File: src/rtl/pcie_vc_router.sv
// pcie_vc_router
// Routes words from one input FIFO into NUM_CH virtual-channel FIFOs.
// The channel is selected by the top CH_W bits of each word. Each channel
// has its own pop port and its own popped-word counter.
//
// Ports:
//   clk, reset            rising-edge clock, asynchronous active-high reset
//   init                  enter/stay in INIT; thresholds latched while in INIT
//   umbral_L / umbral_H   almost-empty / almost-full thresholds (latched)
//   push, data_in         write into the input FIFO
//   pop[NUM_CH]           per-channel read request
//   data_out, valid_out   registered per-channel read data and one-cycle strobe
//   almost_full/_empty    per-channel level flags against the latched thresholds
//   in_full               input FIFO holds DEPTH words
//   req, idx              counter read request for channel idx
//   counter_out/_valid    registered counter value and one-cycle strobe
//   state, error_out      FSM state (RESET=0 INIT=1 IDLE=2 ACTIVE=3 ERROR=4)
module pcie_vc_router #(
  parameter int DATA_W = 12,
  parameter int DEPTH  = 8,
  parameter int NUM_CH = 4,
  parameter int CNT_W  = 5,
  localparam int CH_W  = $clog2(NUM_CH),
  localparam int PTR_W = $clog2(DEPTH),
  localparam int LVL_W = PTR_W + 1
) (
  input  logic                     clk,
  input  logic                     reset,
  input  logic                     init,
  input  logic [LVL_W-1:0]         umbral_L,
  input  logic [LVL_W-1:0]         umbral_H,
  input  logic                     push,
  input  logic [DATA_W-1:0]        data_in,
  input  logic [NUM_CH-1:0]        pop,
  output logic [NUM_CH*DATA_W-1:0] data_out,
  output logic [NUM_CH-1:0]        valid_out,
  output logic [NUM_CH-1:0]        almost_full,
  output logic [NUM_CH-1:0]        almost_empty,
  output logic                     in_full,
  input  logic                     req,
  input  logic [CH_W-1:0]          idx,
  output logic [CNT_W-1:0]         counter_out,
  output logic                     counter_valid,
  output logic [2:0]               state,
  output logic                     error_out
);

  typedef enum logic [2:0] {
    ST_RESET  = 3'd0,
    ST_INIT   = 3'd1,
    ST_IDLE   = 3'd2,
    ST_ACTIVE = 3'd3,
    ST_ERROR  = 3'd4
  } state_t;

  state_t state_q, state_d;

  logic [LVL_W-1:0]  th_l_q, th_h_q;

  // Input FIFO
  logic [DATA_W-1:0] in_mem [DEPTH];
  logic [PTR_W-1:0]  in_wr_q, in_rd_q;
  logic [LVL_W-1:0]  in_lvl_q;

  // Channel FIFOs
  logic [DATA_W-1:0] ch_mem   [NUM_CH][DEPTH];
  logic [PTR_W-1:0]  ch_wr_q  [NUM_CH];
  logic [PTR_W-1:0]  ch_rd_q  [NUM_CH];
  logic [LVL_W-1:0]  ch_lvl_q [NUM_CH];
  logic [CNT_W-1:0]  cnt_q    [NUM_CH];
  logic [DATA_W-1:0] dout_q   [NUM_CH];
  logic [NUM_CH-1:0] valid_q;
  logic [CNT_W-1:0]  cnt_out_q;
  logic              cnt_valid_q;

  // Control decoded from the current state
  logic op_en, cfg_latch;

  logic              in_empty, push_ok, push_err, xfer, all_empty;
  logic [DATA_W-1:0] head;
  logic [CH_W-1:0]   head_ch;
  logic [NUM_CH-1:0] xfer_ch, pop_ok, ch_empty;

  assign in_empty  = (in_lvl_q == '0);
  assign in_full   = (in_lvl_q == LVL_W'(DEPTH));
  assign head      = in_mem[in_rd_q];
  assign head_ch   = head[DATA_W-1 -: CH_W];
  // Full is judged on the pre-edge level, so a push while full is an error
  // even if a transfer frees a slot on the same edge.
  assign push_ok   = op_en && push && !in_full;
  assign push_err  = op_en && push && in_full;
  // Head-of-line blocking: only the head's own channel is ever considered.
  assign xfer      = op_en && !in_empty && !almost_full[head_ch];
  assign all_empty = in_empty && (&ch_empty);

  generate
    for (genvar gi = 0; gi < NUM_CH; gi++) begin : g_ch
      assign almost_full[gi]  = (ch_lvl_q[gi] >= th_h_q);
      assign almost_empty[gi] = (ch_lvl_q[gi] <= th_l_q);
      assign ch_empty[gi]     = (ch_lvl_q[gi] == '0);
      assign xfer_ch[gi]      = xfer && (head_ch == CH_W'(gi));
      assign pop_ok[gi]       = op_en && pop[gi] && !ch_empty[gi];
      assign data_out[gi*DATA_W +: DATA_W] = dout_q[gi];
    end
  endgenerate

  assign valid_out     = valid_q;
  assign counter_out   = cnt_out_q;
  assign counter_valid = cnt_valid_q;
  assign state         = state_q;

  // FSM: state register
  always_ff @(posedge clk or posedge reset) begin
    if (reset) state_q <= ST_RESET;
    else       state_q <= state_d;
  end

  // FSM: next state
  always_comb begin
    state_d = state_q;
    case (state_q)
      ST_RESET: state_d = ST_INIT;
      ST_INIT: begin
        if (!init) begin
          if ((th_l_q < th_h_q) && (th_h_q <= LVL_W'(DEPTH))) state_d = ST_IDLE;
          else                                                state_d = ST_ERROR;
        end
      end
      ST_IDLE: begin
        if (push_err)  state_d = ST_ERROR;
        else if (init) state_d = ST_INIT;
        else if (push) state_d = ST_ACTIVE;
      end
      ST_ACTIVE: begin
        if (push_err)                state_d = ST_ERROR;
        else if (all_empty && init)  state_d = ST_INIT;
        else if (all_empty && !push) state_d = ST_IDLE;
      end
      ST_ERROR: state_d = ST_ERROR;
      default:  state_d = ST_ERROR;
    endcase
  end

  // FSM: outputs
  always_comb begin
    op_en     = (state_q == ST_IDLE) || (state_q == ST_ACTIVE);
    cfg_latch = (state_q == ST_INIT);
    error_out = (state_q == ST_ERROR);
  end

  // Storage arrays carry no reset; writes are gated by op_en, which is low
  // throughout reset.
  always_ff @(posedge clk) begin
    if (push_ok) in_mem[in_wr_q] <= data_in;
    for (int c = 0; c < NUM_CH; c++) begin
      if (xfer_ch[c]) ch_mem[c][ch_wr_q[c]] <= head;
    end
  end

  always_ff @(posedge clk or posedge reset) begin
    if (reset) begin
      th_l_q      <= '0;
      th_h_q      <= LVL_W'(DEPTH);
      in_wr_q     <= '0;
      in_rd_q     <= '0;
      in_lvl_q    <= '0;
      valid_q     <= '0;
      cnt_out_q   <= '0;
      cnt_valid_q <= 1'b0;
      for (int c = 0; c < NUM_CH; c++) begin
        ch_wr_q[c]  <= '0;
        ch_rd_q[c]  <= '0;
        ch_lvl_q[c] <= '0;
        cnt_q[c]    <= '0;
        dout_q[c]   <= '0;
      end
    end else begin
      if (cfg_latch) begin
        th_l_q <= umbral_L;
        th_h_q <= umbral_H;
      end
      if (push_ok) in_wr_q <= in_wr_q + PTR_W'(1);
      if (xfer)    in_rd_q <= in_rd_q + PTR_W'(1);
      case ({push_ok, xfer})
        2'b10:   in_lvl_q <= in_lvl_q + LVL_W'(1);
        2'b01:   in_lvl_q <= in_lvl_q - LVL_W'(1);
        default: ;
      endcase
      for (int c = 0; c < NUM_CH; c++) begin
        if (xfer_ch[c]) ch_wr_q[c] <= ch_wr_q[c] + PTR_W'(1);
        if (pop_ok[c]) begin
          ch_rd_q[c] <= ch_rd_q[c] + PTR_W'(1);
          dout_q[c]  <= ch_mem[c][ch_rd_q[c]];
          cnt_q[c]   <= cnt_q[c] + CNT_W'(1);
        end
        case ({xfer_ch[c], pop_ok[c]})
          2'b10:   ch_lvl_q[c] <= ch_lvl_q[c] + LVL_W'(1);
          2'b01:   ch_lvl_q[c] <= ch_lvl_q[c] - LVL_W'(1);
          default: ;
        endcase
      end
      // pop_ok is already low outside IDLE/ACTIVE, so strobes drop in ERROR.
      valid_q <= pop_ok;
      // Counter snapshot is taken before this edge's increment.
      if (op_en && req) begin
        cnt_out_q   <= cnt_q[idx];
        cnt_valid_q <= 1'b1;
      end else begin
        cnt_valid_q <= 1'b0;
      end
    end
  end

endmodule
File: config.mk
export PLATFORM = ihp-sg13g2
export DESIGN_NAME = pcie_vc_router
export DESIGN_NICKNAME = d
export VERILOG_FILES = /design/src/rtl/pcie_vc_router.sv
export SDC_FILE = /design/constraint.sdc
export NUM_CORES = 1
export LEC_CHECK = 0
export ABC_CLOCK_PERIOD_IN_PS = 2850
export BUFFER_PORTS_ARGS = -buffer_cell sg13g2_buf_2
export CAP_MARGIN = 20
export CORE_UTILIZATION = 48
export DETAILED_ROUTE_END_ITERATION = 6
export GPL_ROUTABILITY_DRIVEN = 0
export PLACE_DENSITY = 0.67
export SYNTH_ARGS = -nofsm -noshare
export SYNTH_HDL_FRONTEND = slang
export SYNTH_SLANG_ARGS = --single-unit
File: constraint.sdc
create_clock -name clk -period 2.85 [get_ports clk]
set_input_delay 0 -clock clk [delete_from_list [all_inputs] [get_ports clk]]
set_output_delay 0 -clock clk [all_outputs]
set_load 0.02 [all_outputs]
* After elaboration in Yosys (flattened, before gate mapping)
Memories as Yosys holds them, arrays and structs flattened.
Index checks and enable logic that the tools add are counted.
** Word-level totals
- Memories :: 2
- Logic and storage cells :: 220
- Bits of input ports :: 31
- Flip-flop bits (word level) :: 139
- Bits in writable memories :: 480
- Output and inout port bits :: 71
** Memory list
- ch_mem :: depth 4, bits a word 96, rd ports 4, clocked after memory_dff 0, write ports 1, RTL line 66 : logic [DATA_W-1:0] ch_mem [NUM_CH][DEPTH];
- in_mem :: depth 8, bits a word 12, rd ports 1, clocked after memory_dff 0, write ports 1, RTL line 61 : logic [DATA_W-1:0] in_mem [DEPTH];
** Operators by class
- Mux-type cells :: 59
- Reductions and logical operators :: 52
- Order comparisons :: 24
- Bitwise gates (word level) :: 9
- Add/sub/neg operators :: 24
- Equality and inequality tests :: 21
** Operators by type and width (count)
- 96-bit two-way mux :: 10
- 96-bit OR reduction :: 3
- 12-bit binary-select mux with 3-bit select :: 4
- 12-bit demux with 3-bit select :: 4
- 12-bit two-way mux :: 12
- 4-bit case mux with 2 select lines :: 5
- 4-bit >= comparator (second input constant) :: 8
- 3-bit inverter with 4-bit output :: 8
- 3-bit by 1-bit adder with 3-bit output (second input constant) :: 10
- 1-bit logical AND :: 26
- 3-bit two-way mux :: 8
- 4-bit by 1-bit adder with 4-bit output (second input constant) :: 5
- 5-bit by 1-bit adder with 5-bit output (second input constant) :: 4
- 4-bit logical NOT :: 5
- 4-bit by 1-bit subtractor with 4-bit output (second input constant) :: 5
- 4-bit >= comparator :: 4
- 4-bit <= comparator :: 4
- 4-bit by 1-bit less-than comparator with 1-bit output (second input constant) :: 4
- 2-bit equality test (second input constant) :: 7
- 2-bit by 1-bit equality test with 1-bit output (second input constant) :: 6
- 3-bit case mux with 4 select lines :: 1
- 5-bit binary-select mux with 2-bit select :: 1
- 5-bit two-way mux :: 2
- 2-bit nonzero test :: 5
- 20 further kinds :: 38

* Logic depth before layout (Yosys ltp)
Gate-level depths: netlist of the first run.
- Depth after elaboration :: 12
- Depth in mapped cells :: 14
- Depth with buffers taken out :: 8

* Worst setup path after synthesis of the first run
No wires, ideal clock.
- Kind :: register to register
- Start point :: reg in_rd_q[1]
- End point :: mem ch_mem[0][2] (netlist bit)
- Period minus slack after synthesis :: 1672 ps
- Cell stages (with the launch flop) :: 14
- Slack :: 1178 ps
- Buffers on the path :: 5
- Setup time :: 126 ps
- Required time :: 2724 ps
- Arrival time :: 1546 ps
- Path through :: dfrbpq_1 > buf_16 > mux4_1 > mux2_2 > nand2b_2 > nor4_2 > buf_8 > and2_1 > buf_4 > nand3_1 > buf_4 > buf_8 > nand2_1 > o21ai_1
** Between the ends
- Longest elaborated chain between the ends :: 12
- Elaborated cells between the ends (all ways) :: 33
- Those cells by class :: 3 x eq/ne; 19 x mux; 10 x reduce/logical; 1 x memory
** Ends and longest elaborated chain
- from (decl) :: RTL line 62 : logic [PTR_W-1:0] in_wr_q, in_rd_q;
- from (signal assigned) :: RTL line 183 : if (xfer) in_rd_q <= in_rd_q + PTR_W'(1);
- memory 8 x 12 bit (*)
- 1-bit binary-select mux with 2-bit select :: RTL line 93 : assign xfer = op_en && !in_empty && !almost_full[head_ch];
- 1-bit two-way mux (implied by the code) :: RTL line 93
- 1-bit logical NOT :: RTL line 93
- 1-bit logical AND :: RTL line 93
- 1-bit logical AND :: RTL line 101 : assign xfer_ch[gi] = xfer && (head_ch == CH_W'(gi));
- 1-bit two-way mux :: RTL line 156 : if (xfer_ch[c]) ch_mem[c][ch_wr_q[c]] <= head;
- 96-bit two-way mux (implied by the code) :: RTL line 156
- 96-bit OR reduction (no source line)
- 2-bit two-way mux (no source line) or 96-bit two-way mux (tied branches) (3 in a row)
- to (decl) :: RTL line 66
Every way passes the cells marked *; elsewhere a longest branch is shown, timed or not. The select of a mux whose other input is x is not followed.

* Worst setup path after layout of the first run
- Start point :: reg in_rd_q[1]
- End point :: mem ch_mem[2][50] (netlist bit)
The elaborated chain is that of the path after synthesis.

==> results of run 1 <==
-- critical path, stage by stage, from the launching register on --
cell	delay (ps)
dfrbpq_1	300
buf_1	210
buf_1	210
buf_1	240
mux4_1	180
nor2b_1	80
a21oi_1	450
buf_2	260
buf_2	190
a21oi_1	90
-- repair_timing --
action	CTS	global route
endpoints found under the hold margin	116	0
hold buffers	26	0
gates resized for setup	0	0
-- report_power, final --
group	internal (mW)	switching (mW)
registers	11.8	0
clock network	4.99	2.55
logic	0.0423	0.124
-- worst max-delay path by stage --
stage                     startpoint             to  slack [ps]  depth (start not counted)
after floorplan                reset    ch_lvl_q[0]         270                          1
after global placement    in_rd_q[1]  ch_mem[2][50]         510                          9
after detailed placement  in_rd_q[1]  ch_mem[2][50]         490                          9
after CTS                 in_rd_q[1]  ch_mem[2][26]         480                          9
after global routing       th_h_q[2]  ch_mem[3][13]         320                         10
final                     in_rd_q[1]  ch_mem[2][50]         500                          9
-- cell families after synthesis --
logic type	after synthesis	synth area share [%]
and+or+nand+nor	698	11.5
xor gates and xnor gates	69	1.89
other	1	0.0137
buffers and inverters	325	6.75
muxes	234	12.8
DFF	619	57.3
AOI/OAI and AO/OA	497	9.78
-- final cells by class --
| class | instances | area [µm²] | area share (%) |
|---|---|---|---|
| flip-flops and latches | 619 | 30300 | 49.8 |
| multi-input cells | 1498 | 19000 | 31.3 |
| clock buffers | 98 | 4450 | 7.30 |
| tie cells | 480 | 3480 | 5.72 |
| repair buffers | 400 | 3380 | 5.54 |
| inverters | 43 | 234 | 0.384 |
-- state kept, by name (all words and copies together) (netlist names) --
| register | count |
|---|---|
| ch_lvl_q | 16 |
| ch_mem | 384 |
| ch_rd_q | 12 |
| ch_wr_q | 12 |
| cnt_q | 20 |
| counter_out | 5 |
| counter_valid | 1 |
| data_out | 48 |
| in_lvl_q | 4 |
| in_mem | 96 |
| in_rd_q | 3 |
| in_wr_q | 3 |
| state | 3 |
| th_h_q | 4 |
| th_l_q | 4 |
| valid_out | 4 |
-- routing by layer --
layer   up-vias  routed length (µm)  global-route usage (%)
Metal1     9883                   -                       -
Metal2     8463               48400                    21.1
Metal3      245               37700                    13.4
Metal4        3                1480                  0.0469
Metal5        -                   7                       0
-- metrics by stage --
step | cells | instance area (µm²) | utilization [%] | worst slack [ps] | hold slack (ps)
floorplan | 2922 | 56400 | - | 270 | 72.2
global placement | 3014 | 56000 | 51.4 | 510 | 147
detailed placement | 3014 | 56000 | 51.4 | 494 | 147
CTS | 3138 | 60900 | 55.8 | 478 | 25.7
global route | 3138 | 60900 | 55.8 | 317 | 40.8
finish | 3138 | 60900 | 55.8 | 499 | 71.5
-- Yosys cell counts, types with 5 or more instances --
cell type  count  area, µm²
dfrbpq_1     619      30300
nand2_1      200       1450
o21ai_1      195       1770
a21oi_1      171       1550
nor2_1       155       1120
buf_1        147       1070
mux4_1       126       4800
a21oi_2      111       1610
mux2_1       107       1940
nor2b_1       93        844
nor2_2        66        719
xnor2_1       60        871
buf_8         59       1390
buf_2         46        417
inv_1         43        234
nand2b_1      37        336
nand3_1       32        290
buf_4         29        421
and2_1        27        245
or2_1         25        227
nor3_2        14        229
a22oi_1       10        108
nand4_1        9       98.0
xor2_1         9        131
a221oi_1       7        102
nor4_1         7       76.2
nor3_1         6       54.4
nand2b_2       5       72.6
nor4_2         5        109
-- cells in the final DEF, fill, tap and decap left out, types with 3 or more instances in the layout --
master         count
dfrbpq_1         619
tiehi            480
buf_1            246
nand2_1          200
o21ai_1          195
a21oi_1          171
nor2_1           155
buf_2            127
mux4_1           126
a21oi_2          111
mux2_1           107
buf_16            98
nor2b_1           93
nor2_2            66
xnor2_1           60
inv_1             43
nand2b_1          37
nand3_1           32
and2_1            27
dlygate4sd3_1     26
or2_1             25
nor3_2            14
a22oi_1           10
xor2_1             9
nand4_1            9
nor4_1             7
a221oi_1           7
nor3_1             6
nor4_2             5
nand2b_2           5
nand3b_1           3
or4_1              3
nand2_2            3
a21o_1             3
or3_1              3
==> metrics.md, run 1 <==
| Metric | Value |
|---|---|
| H-Tree Level Count | 4 |
| Seq/Total Area, Yosys | between 50% and 60% |
| Post-CTS Setup Inserts | 0 |
| Mean Syn Cell Area | between 20 and 25 µm² |
| Clock Pin Slew Worst Setup and Hold Paths | approximately 20 ps |
| Clk root buf | buf_16 |
| IO buf count | between 100 and 150 |
| RR Startpoint | in_rd_q[1] |
| Synth Cell Area | 52900 µm² |
| CP Class | flip-flop to flip-flop |
| Power Dens Cells | around 320 nW/µm² |
| Mapped Cells | roughly 2400 |
| Startpoint class of the critical path | flip-flop |
| Core area | 109000 µm² |
| Critical path required time | 3060 ps |
| Worst reg-to-reg path cell count | 9 |
| Hold crit path type | input pin to flip-flop |
| Power after layout | 19.5 mW |
| Die X | around 370 µm |
| HPWL after detailed placement | between 60000 and 70000 µm |
| Peak supply drop | 13.2 mV |
| Slew headroom | between 70 and 80% |
| Minimum clock period | 2350 ps |
| N_taps | 0 |
| Worst-path fanout max | 8 |
| Endpoints failing setup | 0 |
| Proportion of layout cells with a drive suffix above 1 | between 10% and 20% |
| GRT overflow | 0 |
| Fmax | between 400 and 500 MHz |
| Sum of negative setup slack | 0 ps |
| Layout area overhead | 15.0% |
| Initial drt markers | about 670 |
| Vias in the first global route | 20000 |
| Largest net degree at the start of global routing | 17 |
| Leakage power | ~3400 nW |
| Synth warn | 1 |
| Distinct cells, synth | 40 |
| IO Count | about 100 |
| FF+latch count, synth | around 620 |
| Via Count | 18600 |
| Clock sinks | 619 |
| FP Rows | 87 |
| # fillers | approximately 5600 |
| Number of max-cap violations | 0 |
| # diodes | 0 |
| Global-route wire length before repair | about 140000 µm |
| Run status | finished with violations |
| Hold Startpoint | pop[2] |
| Period utilisation layout | between 80% and 90% |
| Max-slew violation count | 0 |
| Routed wire length | approximately 88000 µm |
| CTS buffer count | 95 |
| Hold path cells | 5 |
| Nets@finish | 3168 |
| Die Y | about 370 µm |
| RSZ-0062 raised after global routing | false |
| Starting Density | 48.5% |
| CTS tree | built |
| Final Hold Viols | 0 |
| Router iterations before antenna repair | 5 |
| Final Skew | ~9 ps |
| Vias/cell | approximately 5.9 |
| CP Capture Type | flip-flop |
| Die Area | approximately 130000 µm² |
| Setup slack, reg-to-reg | around 500 ps |
| WHS Endpoint | cnt_q[6] |
| Total GRT Usage | between 8 and 9% |
| ANT nets after route | 0 |
| Max-fanout violation count | 1 |
| Top_reg_cell synth | dfrbpq_1 |
| Slew @ Worst Pin | 681 ps |
| CP arrival | around 2600 ps |
| Violated checks | fanout limit |
| WL/cell | between 20 and 30 µm |
| DRC viols | 0 |
| Initial antenna violation count | 0 |
| Clock buffer depth | 3 |
| Critical R2R Capture | ch_mem[2][50] |
| Clock Latency Late Sink | roughly 340 ps |
Note: power is estimated with default switching activity, not from simulation.
==> run 2, diff against run 1 <==
--- a/config.mk
+++ b/config.mk
@@ -5,7 +5,7 @@
 export SDC_FILE = /design/constraint.sdc
 export NUM_CORES = 1
 export LEC_CHECK = 0
-export ABC_CLOCK_PERIOD_IN_PS = 2850
+export ABC_CLOCK_PERIOD_IN_PS = 2200
 export BUFFER_PORTS_ARGS = -buffer_cell sg13g2_buf_2
 export CAP_MARGIN = 20
 export CORE_UTILIZATION = 48
==> constraint.sdc (replaced) <==
create_clock -name clk -period 2.2 [get_ports clk]
set_input_delay 0 -clock clk [delete_from_list [all_inputs] [get_ports clk]]
set_output_delay 0 -clock clk [all_outputs]
set_load 0.02 [all_outputs]
==> metrics.md, run 2 (same netlist as run 1, synthesis figures left out) <==
| Metric | Value |
|---|---|
| Worst-path fanout max | 8 |
| Total GRT Usage | roughly 8.6% |
| Setup slack, reg-to-reg | roughly 220 ps |
| H-Tree Level Count | 4 |
| Router iterations before antenna repair | 5 |
| HPWL after detailed placement | 66100 µm |
| Hold Startpoint | pop[3] |
| Slew headroom | around 82% |
| Routed wire length | roughly 88000 µm |
| Number of max-cap violations | 0 |
| WHS Endpoint | cnt_q[3] |
| Leakage power | 3350 nW |
| Power after layout | between 20 and 30 mW |
| Core area | approximately 110000 µm² |
| Clk root buf | buf_16 |
| Worst reg-to-reg path cell count | 9 |
| Worst setup margin | ~220 ps |
| Power Dens Cells | between 400 and 500 nW/µm² |
| Layout area overhead | 17.2% |
| Critical-path cell list | mux4_1 -> nand2_1 -> nand2_2 -> nor4_2 -> buf_2 -> nand3_1 -> or2_2 -> buf_2 -> o21ai_1 |
| IO Count | a little over 100 |
| Global-route wire length before repair | between 100000 and 150000 µm |
| Vias/cell | 5.88 |
| Period utilisation layout | between 80% and 90% |
| Final Hold Viols | 0 |
| DRC viols | 0 |
| Clock sinks | approximately 620 |
| Peak supply drop | between 10 and 15 mV |
| Sum of negative setup slack | 0 ps |
| RSZ-0062 raised after global routing | false |
| # diodes | 0 |
| Final Cell Area | between 60000 and 70000 µm² |
| Post-route insts no fill | between 3000 and 4000 |
| Max-fanout violation count | 1 |
| FP Rows | between 80 and 90 |
| Most common cell after layout, fill and taps aside | dfrbpq_1 |
| CTS tree | built |
| Proportion of layout cells with a drive suffix above 1 | approximately 16% |
| Initial drt markers | 913 |
| Via Count | approximately 19000 |
| Hold crit path type | input pin to flip-flop |
| Fmax | between 500 and 600 MHz |
| DP Cell Count | 3061 |
| Critical path required time | between 2000 and 2500 ps |
| Most frequent cells in the layout | dfrbpq_1 (618), tiehi (480), buf_1 (224), nand2_1 (200), o21ai_1 (195) |
| Run status | finished with violations |
| Endpoints failing setup | 0 |
| Cell with the most instances on the worst path | buf_2 |
| IO buf count | approximately 100 |
| Starting Density | 48.5% |
| Max FFs per register | approximately 380 |
| Post-DP Area | ~57000 µm² |
| N_taps | 0 |
| Vias in the first global route | approximately 20000 |
| WL/cell | 27.6 µm |
| Initial antenna violation count | 0 |
| Largest net degree at the start of global routing | 17 |
| Worst path slowest cell | or2_2 |
| RR Startpoint | in_rd_q[1] |
| CTS buffer count | 95 |
| Crit path largest cell delay | between 200 and 300 ps |
| Die Area | 135000 µm² |
| Startpoint class of the critical path | flip-flop |
| GRT overflow | 0 |
| Hold path cells | 4 |
| Minimum clock period | 1980 ps |
| Nets@finish | 3229 |
| Slew @ Worst Pin | ~440 ps |
| Clock Latency Late Sink | 350 ps |
| Clock buffer depth | 3 |
| Violated checks | fanout limit |
| CP arrival | between 2000 and 2500 ps |
| Die Y | 367 µm |
| Final Skew | ~23 ps |
| Critical R2R Capture | ch_mem[2][9] |
| Max-slew violation count | 0 |
| # fillers | around 5500 |
| CP Class | flip-flop to flip-flop |
| Clock Pin Slew Worst Setup and Hold Paths | roughly 20 ps |
| Pre-CTS WS | between 60 and 70 ps |
| CP Capture Type | flip-flop |
| ANT nets after route | 0 |
| Die X | roughly 370 µm |
[run 2: cell types whose count changed in the layout (fill, tap and decap cells not counted)]
cell / delta
dfrbpq_1: -1
buf_8: +36
buf_4: +10
buf_2: +37
buf_1: -22
or2_1: -1
dfrbpq_2: +1
inv_1: -1
or2_2: +1
inv_2: +1
[run 2: stage by stage]
step | utilization [%] | hold WS, ps
2_1_floorplan | - | 72.2
3_3_place_gp | 52.3 | 143
3_5_place_dp | 52.3 | 151
4_1_cts | 56.7 | 0.705
5_1_grt | 56.9 | 9.42
6_report | 56.9 | 50.1
[run 2: power by group]
part | switching, mW | internal [mW] | total [mW]
Clock | 3.30 | 6.47 | 9.76
Combinational | 0.163 | 0.0559 | 0.219
Sequential | 0 | 15.2 | 15.2
Total | 3.46 | 21.8 | 25.2
[run 2: cell type report]
| class | count | area [µm²] | share of cell area, % |
|---|---|---|---|
| tie cells | 480 | 3480 | 5.61 |
| inverters | 43 | 236 | 0.380 |
| flip-flops and latches | 619 | 30300 | 48.9 |
| multi-input cells | 1498 | 19000 | 30.7 |
| repair buffers | 461 | 4550 | 7.32 |
| clock buffers | 98 | 4450 | 7.16 |
[run 2: metal layers]
metal	GRT usage (%)	wire length [µm]	up-vias
Metal1	-	-	10000
Metal5	0	0	-
Metal2	21.0	48900	8604
Metal3	13.7	38200	202
Metal4	0.0750	1090	0
[run 2: repair_timing]
| action | in CTS | in global routing |
|---|---|---|
| hold endpoints to repair | 118 | 0 |
| resized for setup | 0 | 7 |
| setup buffers | 0 | 14 |
| setup endpoints to repair | 0 | 182 |
| hold buffers | 26 | 0 |
[run 2: worst max-delay path, delay by kind of cell (launching register included)]
family	cells	cell delay, ps
AO/OA/AOI/OAI	1	110
buffers and inverters	2	340
flip-flops	1	240
multiplexers	1	250
AND/OR/NAND/NOR	5	880
[run 2: worst max path at each step]
stage / cells after the start / to / startpoint
floorplan: 13 / ch_mem[0][2] / in_rd_q[1]
global placement: 9 / ch_mem[2][17] / in_rd_q[1]
finish: 9 / ch_mem[2][9] / in_rd_q[1]
CTS: 9 / ch_mem[0][80] / in_rd_q[1]
detailed placement: 9 / ch_mem[2][9] / in_rd_q[1]
global route: 10 / ch_mem[0][33] / in_rd_q[1]
==> run 3, diff against run 2 <==
--- a/config.mk
+++ b/config.mk
@@ -11,6 +11,7 @@
 export CORE_UTILIZATION = 48
 export DETAILED_ROUTE_END_ITERATION = 6
 export GPL_ROUTABILITY_DRIVEN = 0
+export HOLD_SLACK_MARGIN = 0.08
 export PLACE_DENSITY = 0.67
 export SYNTH_ARGS = -nofsm -noshare
 export SYNTH_HDL_FRONTEND = slang
==> metrics.md, run 3 (same netlist as run 1, synthesis figures left out) <==
| Metric | Value |
|---|---|
| Run status | finished with violations |
| Violated checks | fanout limit |
| Router iterations before antenna repair | 5 |
| IO buf count | 101 |
| Post-route insts no fill | between 3000 and 4000 |
| Routed wire length | around 88000 µm |
| CP top delay family | simple AND/OR/NAND/NOR gates |
| Global-route wire length before repair | about 140000 µm |
| Max-slew violation count | 0 |
| Die X | about 370 µm |
| Worst setup margin | 232 ps |
| Startpoint class of the critical path | flip-flop |
| Minimum clock period | between 1500 and 2000 ps |
| Critical path required time | approximately 2400 ps |
| Nets@finish | between 3000 and 4000 |
| Worst Path Buf+Inv | 2 |
| Most frequent cells in the layout | dfrbpq_1 (618), tiehi (480), buf_1 (224), nand2_1 (200), o21ai_1 (195) |
| Clock buffer depth | 3 |
| Fmax | a little over 500 MHz |
| Period utilisation layout | around 89% |
| Worst-path fanout max | 8 |
| Clock Pin Slew Worst Setup and Hold Paths | around 20 ps |
| Endpoints failing setup | 0 |
| WL/cell | 27.6 µm |
| Worst reg-to-reg path cell count | 9 |
| Cell with the most instances on the worst path | buf_2 |
| Post-DP Area | 57000 µm² |
| Largest net degree at the start of global routing | 17 |
| Max-fanout violation count | 1 |
| DP Cell Count | a little over 3000 |
| Clock Latency Late Sink | 350 ps |
| Final Cell Area | a little over 60000 µm² |
| FP Rows | between 80 and 90 |
| Sum of negative setup slack | 0 ps |
| Critical-path cell list | mux4_1 -> nand2_1 -> nand2_2 -> nor4_2 -> buf_2 -> nand3_1 -> or2_2 -> buf_2 -> o21ai_1 |
| Crit path largest cell delay | 260 ps |
| ANT nets after route | 0 |
| Most common cell after layout, fill and taps aside | dfrbpq_1 |
| Slew @ Worst Pin | ~440 ps |
| Vias in the first global route | about 20000 |
| Total GRT Usage | about 8.6% |
| Initial drt markers | 868 |
| Proportion of layout cells with a drive suffix above 1 | between 15 and 20% |
| CP Class | flip-flop to flip-flop |
| CTS buffer count | 95 |
| RSZ-0062 raised after global routing | false |
| Number of max-cap violations | 0 |
| DRC viols | 0 |
| CP Depth | 9 |
| Pre-CTS WS | approximately 66 ps |
| Leakage power | about 3300 nW |
| Worst path slowest cell | or2_2 |
| Slew headroom | 82.3% |
| Clk root buf | buf_16 |
| Hold crit path type | input pin to flip-flop |
| Final Skew | 22.9 ps |
| Layout area overhead | 17.4% |
| Core area | 109000 µm² |
| # diodes | 0 |
| Die Y | 367 µm |
| Utilization after layout | a little under three fifths |
| IO Count | slightly above 100 |
| Vias/cell | roughly 5.9 |
| N_taps | 0 |
| CP Capture Type | flip-flop |
| Starting Density | 48.5% |
| CTS tree | built |
| Die Area | roughly 130000 µm² |
| Max FFs per register | about 380 |
| Clock sinks | 619 |
| Power Dens Cells | between 400 and 500 nW/µm² |
| GRT overflow | 0 |
| Hold path cells | 3 |
| HPWL after detailed placement | 66100 µm |
| Peak supply drop | 11.0 mV |
| H-Tree Level Count | 4 |
| CP arrival | 2170 ps |
| Final Hold Viols | 0 |
| Initial antenna violation count | 0 |
| Via Count | 18900 |
[run 3: cell types whose count changed in the layout (fill, tap and decap cells not counted)]
cell / previous run / this run
dlygate4sd3_1: 26 / 32
[run 3: per-layer routing]
layer / vias to the layer above / wire length (µm) / GRT usage (%)
Metal1: 10000 / - / -
Metal2: 8598 / 49000 / 21.1
Metal3: 231 / 38200 / 13.7
Metal4: 6 / 1200 / 0.0625
Metal5: - / 37 / 0
[run 3: final timing paths]
| kind | from | endpoint | slack [ps] |
|---|---|---|---|
| min in group asynchronous | reset | ch_lvl_q[5] | 310 |
| max in group asynchronous | reset | data_out[46] | 1130 |
| min | umbral_H[3] | th_h_q[3] | 180 |
| max reg2reg | in_rd_q[1] | ch_mem[2][9] | 230 |
| max | in_rd_q[1] | ch_mem[2][9] | 230 |
| min reg2reg | ch_mem[1][23] | ch_mem[1][23] | 270 |
[run 3: final cells by class]
cell class | count | area [µm²]
fill | 5527 | 46900
timing repair buffer | 467 | 4640
tie | 480 | 3480
multi-input combinational | 1498 | 19000
clock buffer | 98 | 4450
sequential | 619 | 30300
inverter | 43 | 236
[run 3: worst register-to-register path, stage delays in order (launching register included)]
cell	delay, ps
dfrbpq_2	240
mux4_1	250
nand2_1	90
nand2_2	110
nor4_2	210
buf_2	190
nand3_1	200
or2_2	260
buf_2	150
o21ai_1	110
[run 3: repair_timing]
item                       in CTS  in global routing
setup endpoints to repair       0                184
hold buffers                   32                  0
setup buffers                   0                 14
hold endpoints to repair      131                  0
resized for setup               0                  7
[run 3: per-stage QoR]
stage	hold slack [ps]	total power [mW]
detailed placement	151	15.5
finish	181	25.2
CTS	87.0	25.3
floorplan	72.2	15.5
global route	87.5	25.7
global placement	143	15.5
[run 3: power breakdown]
| part | total, mW | switching, mW | internal, mW |
|---|---|---|---|
| Clock | 9.76 | 3.29 | 6.47 |
| Combinational | 0.224 | 0.163 | 0.0597 |
| Sequential | 15.2 | 0 | 15.2 |
| Total | 25.2 | 3.46 | 21.8 |
